`src/rtl/minmax_pkg.sv`:
```
// Shared state encoding and width-generic compare helper for the stream min/max tracker.
package minmax_pkg;

    typedef enum logic {
        ST_ACCUM = 1'b0,
        ST_HOLD  = 1'b1
    } state_t;

    // Operands are extended to this width by the caller, so the helper does not depend on WIDTH.
    localparam int CMP_W = 64;

    function automatic logic cmp_lt(input logic [CMP_W-1:0] a,
                                    input logic [CMP_W-1:0] b,
                                    input logic             sgn);
        if (sgn) return $signed(a) < $signed(b);
        return a < b;
    endfunction

endpackage

```
`src/rtl/minmax_cmp.sv`:
```
// Combinational signed/unsigned magnitude compare of two WIDTH-bit samples (WIDTH <= 64).
module minmax_cmp
    import minmax_pkg::*;
#(
    parameter int WIDTH = 8
) (
    input  logic [WIDTH-1:0] i_a,
    input  logic [WIDTH-1:0] i_b,
    input  logic             i_signed_mode,
    output logic             o_lt,
    output logic             o_gt
);

    logic [CMP_W-1:0] w_a;
    logic [CMP_W-1:0] w_b;

    // Sign-extend only in signed mode so the wide compare matches a WIDTH-bit compare.
    generate
        if (WIDTH < CMP_W) begin : g_ext
            assign w_a = {{(CMP_W-WIDTH){i_signed_mode & i_a[WIDTH-1]}}, i_a};
            assign w_b = {{(CMP_W-WIDTH){i_signed_mode & i_b[WIDTH-1]}}, i_b};
        end else begin : g_full
            assign w_a = i_a;
            assign w_b = i_b;
        end
    endgenerate

    assign o_lt = cmp_lt(w_a, w_b, i_signed_mode);
    assign o_gt = cmp_lt(w_b, w_a, i_signed_mode);

endmodule

```
`src/rtl/stream_min_tracker.sv`:
```
// Per-frame running minimum (and index) over a valid/ready sample stream.
// Define MINTRACK_MAX_EN to also track the maximum and expose m_max / m_max_idx.
module stream_min_tracker
    import minmax_pkg::*;
#(
    parameter  int WIDTH   = 8,
    parameter  int MAX_LEN = 16,
    parameter  int SIGNED  = 0,
    localparam int IW      = (MAX_LEN > 1) ? $clog2(MAX_LEN) : 1,
    localparam int CW      = $clog2(MAX_LEN + 1)
) (
    input  logic             clk,
    input  logic             rst_n,
    input  logic             s_valid,
    output logic             s_ready,
    input  logic [WIDTH-1:0] s_data,
    input  logic             s_last,
    output logic             m_valid,
    input  logic             m_ready,
    output logic [WIDTH-1:0] m_min,
    output logic [IW-1:0]    m_idx,
    output logic [CW-1:0]    m_count
`ifdef MINTRACK_MAX_EN
    ,
    output logic [WIDTH-1:0] m_max,
    output logic [IW-1:0]    m_max_idx
`endif
);

    localparam logic SGN_MODE = (SIGNED != 0);

    logic [1:0]       r_rst_sync;
    logic             w_rst_n;
    state_t           r_state;
    state_t           w_state_nxt;
    logic [CW-1:0]    r_cnt;
    logic [CW-1:0]    w_cnt_inc;
    logic [IW-1:0]    w_beat_idx;
    logic             w_accept;
    logic             w_first;
    logic             w_close;

    logic [WIDTH-1:0] r_acc_min;
    logic [IW-1:0]    r_acc_min_idx;
    logic             w_min_lt;
    logic             w_unused_min_gt;
    logic             w_min_take;
    logic [WIDTH-1:0] w_min_nxt;
    logic [IW-1:0]    w_min_idx_nxt;

    // Reset asserts immediately but releases on a clock edge.
    always_ff @(posedge clk or negedge rst_n) begin
        if (!rst_n) r_rst_sync <= 2'b00;
        else        r_rst_sync <= {r_rst_sync[0], 1'b1};
    end
    assign w_rst_n = r_rst_sync[1];

    assign w_accept   = s_valid & s_ready;
    assign w_first    = (r_cnt == '0);
    assign w_cnt_inc  = r_cnt + CW'(1);
    assign w_beat_idx = r_cnt[IW-1:0];
    assign w_close    = w_accept & (s_last | (w_cnt_inc == CW'(MAX_LEN)));

    minmax_cmp #(.WIDTH(WIDTH)) u_min_cmp (
        .i_a           (s_data),
        .i_b           (r_acc_min),
        .i_signed_mode (SGN_MODE),
        .o_lt          (w_min_lt),
        .o_gt          (w_unused_min_gt)
    );

    // Strict compare keeps the earliest index on ties.
    assign w_min_take    = w_first | w_min_lt;
    assign w_min_nxt     = w_min_take ? s_data     : r_acc_min;
    assign w_min_idx_nxt = w_min_take ? w_beat_idx : r_acc_min_idx;

`ifdef MINTRACK_MAX_EN
    logic [WIDTH-1:0] r_acc_max;
    logic [IW-1:0]    r_acc_max_idx;
    logic             w_max_gt;
    logic             w_unused_max_lt;
    logic             w_max_take;
    logic [WIDTH-1:0] w_max_nxt;
    logic [IW-1:0]    w_max_idx_nxt;

    minmax_cmp #(.WIDTH(WIDTH)) u_max_cmp (
        .i_a           (s_data),
        .i_b           (r_acc_max),
        .i_signed_mode (SGN_MODE),
        .o_lt          (w_unused_max_lt),
        .o_gt          (w_max_gt)
    );

    assign w_max_take    = w_first | w_max_gt;
    assign w_max_nxt     = w_max_take ? s_data     : r_acc_max;
    assign w_max_idx_nxt = w_max_take ? w_beat_idx : r_acc_max_idx;
`endif

    always_ff @(posedge clk or negedge w_rst_n) begin
        if (!w_rst_n) r_state <= ST_ACCUM;
        else          r_state <= w_state_nxt;
    end

    always_comb begin
        w_state_nxt = r_state;
        s_ready     = 1'b0;
        m_valid     = 1'b0;
        case (r_state)
            ST_ACCUM: begin
                s_ready = 1'b1;
                if (w_close) w_state_nxt = ST_HOLD;
            end
            ST_HOLD: begin
                m_valid = 1'b1;
                if (m_ready) w_state_nxt = ST_ACCUM;
            end
            default: w_state_nxt = ST_ACCUM;
        endcase
    end

    // The beat counter clears at close; no beats are accepted while holding.
    always_ff @(posedge clk or negedge w_rst_n) begin
        if (!w_rst_n) begin
            r_cnt         <= '0;
            r_acc_min     <= '0;
            r_acc_min_idx <= '0;
            m_min         <= '0;
            m_idx         <= '0;
            m_count       <= '0;
`ifdef MINTRACK_MAX_EN
            r_acc_max     <= '0;
            r_acc_max_idx <= '0;
            m_max         <= '0;
            m_max_idx     <= '0;
`endif
        end else if (w_accept) begin
            if (w_close) begin
                r_cnt     <= '0;
                m_min     <= w_min_nxt;
                m_idx     <= w_min_idx_nxt;
                m_count   <= w_cnt_inc;
`ifdef MINTRACK_MAX_EN
                m_max     <= w_max_nxt;
                m_max_idx <= w_max_idx_nxt;
`endif
            end else begin
                r_cnt         <= w_cnt_inc;
                r_acc_min     <= w_min_nxt;
                r_acc_min_idx <= w_min_idx_nxt;
`ifdef MINTRACK_MAX_EN
                r_acc_max     <= w_max_nxt;
                r_acc_max_idx <= w_max_idx_nxt;
`endif
            end
        end
    end

endmodule

```
`config.mk`:
```
export PLATFORM = asap7
export DESIGN_NAME = stream_min_tracker
export DESIGN_NICKNAME = d
export VERILOG_FILES = /design/src/rtl/minmax_pkg.sv /design/src/rtl/minmax_cmp.sv /design/src/rtl/stream_min_tracker.sv
export SDC_FILE = /design/constraint.sdc
export NUM_CORES = 1
export LEC_CHECK = 0
export BUFFER_PORTS_ARGS = -buffer_cell BUFx2_ASAP7_75t_R
export CAP_MARGIN = 30
export CORE_ASPECT_RATIO = 2
export CORE_UTILIZATION = 50
export CORNER = BC
export CTS_CLUSTER_SIZE = 20
export DETAILED_ROUTE_END_ITERATION = 12
export GPL_TIMING_DRIVEN = 0
export MAX_ROUTING_LAYER = M5
export PLACE_DENSITY = 0.75
export SLEW_MARGIN = 10
export SYNTH_ARGS = -nofsm -noshare
export SYNTH_HDL_FRONTEND = slang
export SYNTH_SLANG_ARGS = --single-unit
```
`constraint.sdc`:
```
# times in ps, capacitances in fF
create_clock -name clk -period 590 [get_ports clk]
set_clock_uncertainty 10 [all_clocks]
set_input_delay 118 -clock clk [delete_from_list [all_inputs] [get_ports clk]]
set_output_delay 118 -clock clk [all_outputs]
set_load 2 [all_outputs]
```
==> results of run 1 <==
metal layers:
metal  part of all wire  wire [um]  vias up
M7                    0          0        -
M6                    0          0        0
M5                0.043         24        0
M4                0.045         25       28
M3                 0.60        337       83
M2                 0.30        170     1098
M1                    -          -      803
registers in the layout, summed over array words and instances, names as in the netlist:
name and flops:
r_acc_min 8, r_state 1, m_idx 4, r_acc_min_idx 4, r_cnt 5, m_min 8
r_rst_sync 2, m_count 5
through the flow:
step	std cells	setup slack, ps	util
2_1_floorplan	243	305	-
3_3_place_gp	352	276	0.632
3_5_place_dp	354	275	0.638
4_1_cts	362	316	0.654
5_1_grt	362	314	0.654
6_report	362	314	0.654
cells in the mapped netlist:
| cell type | count | area share |
|---|---|---|
| AND2x2 | 6 | 0.018 |
| AND3x1 | 10 | 0.030 |
| AND4x1 | 4 | 0.014 |
| AND5x1 | 1 | 0.0040 |
| AO211x2 | 2 | 0.016 |
| AO21x1 | 8 | 0.024 |
| AO221x1 | 1 | 0.0050 |
| AO22x1 | 2 | 0.0089 |
| AO32x1 | 1 | 0.0040 |
| AOI211x1 | 2 | 0.012 |
| AOI21x1 | 3 | 0.012 |
| BUFx2 | 3 | 0.0074 |
| BUFx3 | 3 | 0.0089 |
| BUFx6f | 3 | 0.015 |
| DFFASRHQNx1 | 37 | 0.48 |
| INVx1 | 36 | 0.053 |
| MAJx2 | 2 | 0.0089 |
| NAND2x1 | 13 | 0.039 |
| NAND2x2 | 1 | 0.0050 |
| NOR2x1 | 3 | 0.0089 |
| OA211x2 | 9 | 0.036 |
| OA21x2 | 15 | 0.052 |
| OAI21x1 | 5 | 0.020 |
| OAI22x1 | 1 | 0.0050 |
| OR2x2 | 6 | 0.018 |
| OR3x1 | 20 | 0.059 |
| OR4x1 | 2 | 0.0069 |
| TIEHIx1 | 1 | 0.0015 |
| XNOR2x2 | 1 | 0.0054 |
| XOR2x2 | 5 | 0.027 |
layout make-up:
type                    count  area (um2)
inverters                  36        1.57
flip-flops and latches     37        14.0
repair buffers             33        2.61
well taps                  78        2.27
plain buffers               9       0.919
tie cells                  38        1.66
multi-input cells         123        12.9
fillers                   325        19.4
clock buffers               8       0.904
report_power, final:
part / leakage [uW] / internal (uW) / switching (uW)
registers: 0.00442 / 154 / 33.0
clock network: 0.000718 / 36.4 / 31.4
logic: 0.0127 / 115 / 107
worst max-delay path, delay by kind of cell:
kind	cells	cell delay (ps)
and+or+nand+nor	2	45
xor gates and xnor gates	1	27
buffers and inverters	2	40
AOI/OAI and AO/OA	3	58
cell families after synthesis:
kind of cell / Yosys count / synth area share
other cells: 1 / 0.00149
fa+ha+maj: 2 / 0.00892
flops: 37 / 0.476
compound gates: 49 / 0.194
xor+xnor: 6 / 0.0327
buf+inv: 45 / 0.0847
simple gates: 66 / 0.202
placed cells by master, fill, tap and decap left out, drive strengths merged:
master     instances
BUF               50
TIEHI             38
DFFASRHQN         37
INV               36
OR3               20
OA21              15
NAND2             14
AND3              10
OA211              9
AO21               8
AND2               6
OR2                6
OAI21              5
XOR2               5
AND4               4
NOR2               3
AOI21              3
OR4                2
AO211              2
MAJ                2
AO22               2
AOI211             2
AND5               1
AO221              1
OAI22              1
XNOR2              1
AO32               1
worst max path at each step:
stage	slack (ps)	startpoint	end
final	314	s_data[7]	m_min[5]
after global routing	314	s_data[7]	m_min[2]
after detailed placement	275	s_data[7]	m_min[2]
after floorplan	305	s_data[7]	m_min[1]
after global placement	276	s_data[7]	m_min[3]
after CTS	316	s_data[7]	m_min[1]
==> metrics.cfg, run 1 <==
[timing]
fmax_mhz = 3620
drv_slew = 0
rsz0062_at_grt = false
tns_ps = 0
timing.final.crit_share = 0.468
report.final.hold_viol_count = 0
finalSetupViolations = 0
hold_ws_ps = 22.3
tightest_slew_ps = 72.6
min_period_ps = 276
slew_headroom = 0.773

[hold_path]
hold_class = reg -> reg
min_path_cells = 1
hold_end = r_rst_sync[1]
holdCritStartpoint = r_rst_sync[0]

[synthesis]
ys_seq_area_frac = 0.476
synth_area_um2 = 29.4
syn_inst = 206
syn_area_per_cell_um2 = 0.143
yosysWarnings = 1
ys_ff_latch = 37
synth.distinct_cells = 30

[grt]
grt_first_pass_wirelength_um = 925
grt_use_m4 = 0.0219
globalRoutem3Util = 0.186
grt_pass1_vias = 2037
grt_max_degree = 16
use_m2 = 0.128
grtUsageTotal = 0.0991
gr-total-overflow = 0
busiest_layer = M3

[clock_tree]
cts_tree = built
cts_buffer_depth = 2
htreeDepth = 2
clock_sinks = 37
cts-root-buf = BUFx2
postCtsSetupRepairBufs = 0
holdBufCountCts = 0
clk_latency_ps = 39
cts_resized = 0
clk_pin_slew_ps = 23
cts_buffers = 5

[worst_setup_path]
cp.required_ps = 605
crit_path_end_kind = register
worst_path_max_delay_cell = AND5x1
r2r_start = r_cnt[3]
cp_max_fo = 10
rr_worst_depth = 6
r2r_slack_ps = 341
cp_slowest_stage_delay_ps = 29
timing.rr.end = r_acc_min[0]
crit_chain = BUFx2, XOR2x2, AND5x1, OA21x2, AO21x1, BUFx2, OR3x1, OA211x2
cp_common_cell = BUFx2
setup.worst_path.class = in -> reg
crit_arrival_ps = 291
cp-start-kind = primary input

[layout]
num-nets-final = 296
drive_above_1_share = 0.342
fin_area_um2 = 36.8
area_delta_synth_final_pct = 25.2
antenna_cells = 0

[routing]
wl_per_cell_um = 1.54
drc = 0
viasPerCell = 5.56
first_pass_iters = 3
antenna_left = 0
wirelength_um = 558
drtIter0Drc = 66
vias = 2012

[floorplanning]
initial_core_util = 0.523
ioPinCount = 32
die_x_um = 7.43
die_h_um = 12.9
row_count = 39
fp.coreArea_um2 = 56.3
die_area_um2 = 95.4

[place]
placed_area_um2 = 35.9
dp_hpwl_um = 444
portBuffers = 31
place_congestion = 0.515

[power_and_ir_drop]
p_total_uw = 476
power_density_mw_per_mm2 = 12900
p_leak_uw = 0.0179
irDropWorstVdd_uv = 5750

[status]
status = complete, no violations

[run]
maxCapViolCount = 0

Note: power is estimated with default switching activity, not from simulation.
==> run 2: changes to the inputs <==
==> constraint.sdc (replaced) <==
# times in ps, capacitances in fF
create_clock -name clk -period 270 [get_ports clk]
set_clock_uncertainty 10 [all_clocks]
set_input_delay 54 -clock clk [delete_from_list [all_inputs] [get_ports clk]]
set_output_delay 54 -clock clk [all_outputs]
set_load 2 [all_outputs]
==> metrics.cfg, run 2 (same netlist as run 1, synthesis figures left out) <==
[floorplanning]
row_count = 39  ; unchanged
ioPinCount = 32  ; unchanged
die_h_um = 12.9  ; unchanged
die_x_um = 7.43  ; unchanged
initial_core_util = 0.523  ; unchanged
fp.coreArea_um2 = 56.3  ; unchanged
die_area_um2 = 95.4  ; unchanged

[worst_setup_path]
r2r_start = r_cnt[3]
setup.worst_path.class = reg -> reg
r2r_slack_ps = 22  ; -319 ps
cp-start-kind = register
crit_chain = OR4x1, OAI21x1, OR2x2, AO211x2, BUFx3, OA21x2
crit_end = r_acc_min[0]
timing.rr.end = r_acc_min[0]
cp_top_family = compound AO/OA/AOI/OAI gates
cp_slowest_stage_delay_ps = 61  ; +32 ps
worst_path_max_delay_cell = DFFASRHQNx1
crit_path_end_kind = register
cp.required_ps = 287  ; -318 ps
crit_arrival_ps = 265  ; -26 ps
crit_buf_inv = 1  ; -1
cp_max_fo = 10  ; unchanged
rr_worst_depth = 6  ; unchanged
cp.depth = 6  ; -2
critPathLaunch = r_cnt[3]

[routing]
drtIter0Drc = 57  ; -14%
route.m4.wl_um = 22  ; -12%
wl_m3_um = 339  ; +0.59%
viasPerCell = 5.55  ; -0.23%
wirelength_um = 563  ; +0.90%
antenna_left = 0  ; unchanged
m2_length_um = 176  ; +3.5%
vias = 2013  ; +0.050%
wl_per_cell_um = 1.55  ; +0.62%
drc = 0  ; unchanged
first_pass_iters = 2  ; -1

[grt]
grt_pass1_vias = 2041  ; +0.20%
grt_max_degree = 16  ; unchanged
grt_first_pass_wirelength_um = 927  ; +0.22%
grtUsageTotal = 0.0996  ; +0.000479
gr-total-overflow = 0  ; unchanged

[clock_tree]
cts_tree = built
clock_sinks = 37  ; unchanged
htreeDepth = 2  ; unchanged
cts_buffers = 5  ; unchanged
postCtsSetupRepairBufs = 0  ; unchanged
cts_buffer_depth = 2  ; unchanged
cts-root-buf = BUFx2
clk_pin_slew_ps = 25  ; +2 ps
clk_latency_ps = 39  ; about the same

[power_and_ir_drop]
irDropWorstVdd_uv = 12600  ; +120%
p_leak_uw = 0.0179  ; +0.24%
power_density_mw_per_mm2 = 28200  ; +120%

[timing]
finalSetupViolations = 0  ; unchanged
min_period_ps = 248
slew_headroom = 0.773  ; about the same
timing.final.crit_share = 0.919
fmax_mhz = 4030
tns_ps = 0  ; unchanged
report.final.hold_viol_count = 0  ; unchanged
tightest_slew_ps = 72.7  ; +0.0672 ps
rsz0062_at_grt = false
drv_slew = 0  ; unchanged

[layout]
fin_area_um2 = 36.9  ; +0.20%
antenna_cells = 0  ; unchanged
final_common_cell = BUFx2
num-nets-final = 297  ; +0.34%
most-common-layout-cells = BUFx2, TIEHIx1, DFFASRHQNx1
drive_above_1_share = 0.344  ; +0.00231
top_regs = m_min (8), r_acc_min (8)
final_cells = 363  ; +0.28%
area_delta_synth_final_pct = 25.4
fillerInstances = 325  ; unchanged
utilization = 0.656  ; +0.00129

[run]
maxCapViolCount = 0  ; unchanged

[status]
status = complete, no violations

[place]
dp_hpwl_um = 444  ; unchanged
place_congestion = 0.515  ; unchanged
portBuffers = 31  ; unchanged
placed_area_um2 = 35.9  ; unchanged
dp.cells = 354  ; unchanged

[hold_path]
hold_class = in -> async

## run 2: changes by cell type in the layout (fill, tap and decap cells not counted)
cell / previous run / this run
BUFx2: 40 / 41
## run 2: repair_timing
action,CTS,global route
hold endpoints to repair,2,0
resized for setup,0,0
hold buffers,1,0
## run 2: metal layers
metal | share of wire | track usage
M5 | 0.044 | 0.0310
M7 | 0 | -
M6 | 0 | -
M2 | 0.31 | 0.128
M4 | 0.039 | 0.0219
M3 | 0.60 | 0.186
## run 2: cell type report
class                           count  area, um2  share of cell area
Buffer                              9      0.919              0.0249
Clock buffer                        8      0.904              0.0245
Multi-Input combinational cell    123       12.9               0.349
Tie cell                           38       1.66              0.0450
Timing Repair Buffer               34       2.68              0.0727
Inverter                           36       1.57              0.0427
Sequential cell                    37       14.0               0.380
Tap cell                           78       2.27              0.0616
## run 2: how the worst min path moves through the flow
stage / slack (ps) / end / from / cells past startpoint
2_1_floorplan: 21 / r_rst_sync[1] / r_rst_sync[0] / 1
3_3_place_gp: 21 / r_rst_sync[1] / r_rst_sync[0] / 1
3_5_place_dp: 23 / r_rst_sync[1] / r_rst_sync[0] / 1
4_1_cts: 4 / r_rst_sync[1] / rst_n / 2
5_1_grt: 1 / r_rst_sync[0] / rst_n / 2
6_report: 5 / r_rst_sync[1] / rst_n / 2
## run 2: report_power, final
group	internal [uW]	total (uW)	switching, uW
sequential	336	408	72.2
combinational	251	483	233
clock	79.5	149	69.5
total	666	1040	374
## run 2: per-stage QoR
step | setup slack (ps) | power [uW] | hold WS, ps
6_report | 21.9 | 1040 | 5.25
3_5_place_dp | 19.1 | 899 | 22.5
3_3_place_gp | 19.6 | 893 | 21.4
5_1_grt | 15.0 | 1080 | 1.44
4_1_cts | 21.9 | 1040 | 3.96
2_1_floorplan | 43.1 | 796 | 20.8
==> run 3: changes to the inputs <==
--- a/config.mk
+++ b/config.mk
@@ -5,8 +5,9 @@
 export SDC_FILE = /design/constraint.sdc
 export NUM_CORES = 1
 export LEC_CHECK = 0
+export ABC_AREA = 0
 export BUFFER_PORTS_ARGS = -buffer_cell BUFx2_ASAP7_75t_R
-export CAP_MARGIN = 30
+export CAP_MARGIN = 15
 export CORE_ASPECT_RATIO = 2
 export CORE_UTILIZATION = 50
 export CORNER = BC
==> constraint.sdc (replaced) <==
# times in ps, capacitances in fF
create_clock -name clk -period 320 [get_ports clk]
set_clock_uncertainty 10 [all_clocks]
set_input_delay 64 -clock clk [delete_from_list [all_inputs] [get_ports clk]]
set_output_delay 64 -clock clk [all_outputs]
set_load 2 [all_outputs]
==> metrics.cfg, run 3 (same netlist as run 1, synthesis figures left out) <==
[floorplanning]
die_h_um = 12.9  ; unchanged
ioPinCount = 32  ; unchanged
die_x_um = 7.43  ; unchanged
fp.coreArea_um2 = 56.3  ; unchanged
initial_core_util = 0.523  ; unchanged
row_count = 39  ; unchanged
die_area_um2 = 95.4  ; unchanged

[routing]
viasPerCell = 5.57  ; +0.45%
antenna_left = 0  ; unchanged
drc = 0  ; unchanged
drtIter0Drc = 41  ; -28%
first_pass_iters = 2  ; unchanged
wl_per_cell_um = 1.53  ; -1.6%
vias = 2011  ; -0.099%
wirelength_um = 551  ; -2.1%

[worst_setup_path]
cp-start-kind = register
cp_slowest_stage_delay_ps = 61  ; about the same
crit_arrival_ps = 267  ; +2 ps
rr_worst_depth = 6  ; unchanged
r2r_start = r_cnt[3]
crit_chain = OR4x1, OAI21x1, OR2x2, AO211x2, BUFx3, OA21x2
r2r_slack_ps = 71  ; +49 ps
timing.rr.end = r_acc_min[0]
crit_path_end_kind = register
cp.required_ps = 338  ; +51 ps
cp_max_fo = 10  ; unchanged
worst_path_max_delay_cell = DFFASRHQNx1
setup.worst_path.class = reg -> reg

[clock_tree]
postCtsSetupRepairBufs = 0  ; unchanged
clk_latency_ps = 40  ; about the same
htreeDepth = 2  ; unchanged
cts-root-buf = BUFx2
holdBufCountCts = 0  ; -1
cts_resized = 0  ; unchanged
cts_tree = built
clock_sinks = 37  ; unchanged
clk_pin_slew_ps = 25  ; about the same
cts_buffers = 5  ; unchanged
cts_buffer_depth = 2  ; unchanged

[power_and_ir_drop]
power_density_mw_per_mm2 = 24000  ; -15%
p_leak_uw = 0.0176  ; -1.6%
p_clk_frac = 0.147  ; +0.004
p_seq_frac = 0.392  ; about the same
irDropWorstVdd_uv = 10400  ; -17%
p_total_uw = 879  ; -15%
p_comb_frac = 0.461  ; -0.004
intPower_uw = 564  ; -15%
swShare = 0.359  ; -0.00106
power_switching_uw = 316  ; -16%

[layout]
antenna_cells = 0  ; unchanged
fillerInstances = 340  ; +4.6%
most-common-layout-cells = BUFx2, TIEHIx1, DFFASRHQNx1
final_common_cell = BUFx2
num-nets-final = 295  ; -0.67%
drive_above_1_share = 0.339  ; -0.00464
area_delta_synth_final_pct = 24.4
top_regs = m_min (8), r_acc_min (8)

[timing]
report.final.hold_viol_count = 0  ; unchanged
slew_headroom = 0.327  ; -0.446
rsz0062_at_grt = false
tightest_slew_ps = 215  ; +143 ps
finalSetupViolations = 0  ; unchanged
hold_ws_ps = 13.9  ; +8.62 ps
tns_ps = 0  ; unchanged
fmax_mhz = 4020  ; -0.32%
timing.final.crit_share = 0.778  ; -0.141
layout_setup_ws_ps = 71.1  ; +49.2 ps
min_period_ps = 249  ; +0.808 ps
drv_slew = 0  ; unchanged

[place]
dp_slack_ps = 59.2  ; +40.1 ps
place_congestion = 0.515  ; unchanged
dp_hpwl_um = 419  ; -5.5%
portBuffers = 31  ; unchanged

[hold_path]
hold_class = in -> async

[grt]
grt_pass1_vias = 2013  ; -1.4%
grt_first_pass_wirelength_um = 915  ; -1.3%
gr-total-overflow = 0  ; unchanged
grtUsageTotal = 0.0984  ; -0.00121
grt_max_degree = 36  ; +20

[run]
maxCapViolCount = 0  ; unchanged

[status]
status = complete, no violations

[run 3: metrics by stage]
step            util  std cells  cell area (um2)
3_5_place_dp   0.632        352             35.6
5_1_grt        0.650        361             36.6
6_report       0.650        361             36.6
3_3_place_gp   0.632        352             35.6
2_1_floorplan      -        243             31.1
4_1_cts        0.649        360             36.5
[run 3: power by group through the flow]
stage / combinational, uW / clock (uW) / sequential [uW]
after detailed placement: 406 / 0 / 351
after global placement: 404 / 0 / 349
final: 405 / 129 / 345
after global routing: 426 / 136 / 349
after floorplan: 328 / 0 / 344
after CTS: 407 / 130 / 345
[run 3: cell type report]
class	instances	area, um2	share of cell area
plain buffers	9	0.919	0.0251
tie cells	38	1.66	0.0454
multi-input cells	123	12.9	0.352
clock buffers	8	0.948	0.0259
inverters	36	1.57	0.0430
well taps	78	2.27	0.0621
repair buffers	32	2.33	0.0637
flip-flops and latches	37	14.0	0.383
[run 3: worst max path at each step]
stage	start	end	cells after the start	slack, ps
floorplan	s_data[7]	m_min[1]	7	89
global placement	s_data[7]	m_min[3]	8	60
detailed placement	s_data[7]	m_min[2]	8	59
CTS	r_cnt[3]	r_acc_min[0]	6	73
global route	r_cnt[3]	r_acc_min[0]	6	66
finish	r_cnt[3]	r_acc_min[0]	6	71
[run 3: metal layers]
| metal | vias up | track usage | wire, um |
|---|---|---|---|
| M1 | 801 | - | - |
| M2 | 1091 | 0.129 | 174 |
| M3 | 90 | 0.181 | 322 |
| M4 | 29 | 0.0198 | 25 |
| M5 | 0 | 0.0335 | 29 |
| M6 | 0 | - | 0 |
| M7 | - | - | 0 |
[run 3: worst max-delay path: cells and delay by family (launching register included)]
family	cells	cell delay, ps
buffers and inverters	1	22
AO/OA/AOI/OAI	3	72
flip-flops	1	61
AND/OR/NAND/NOR	2	66
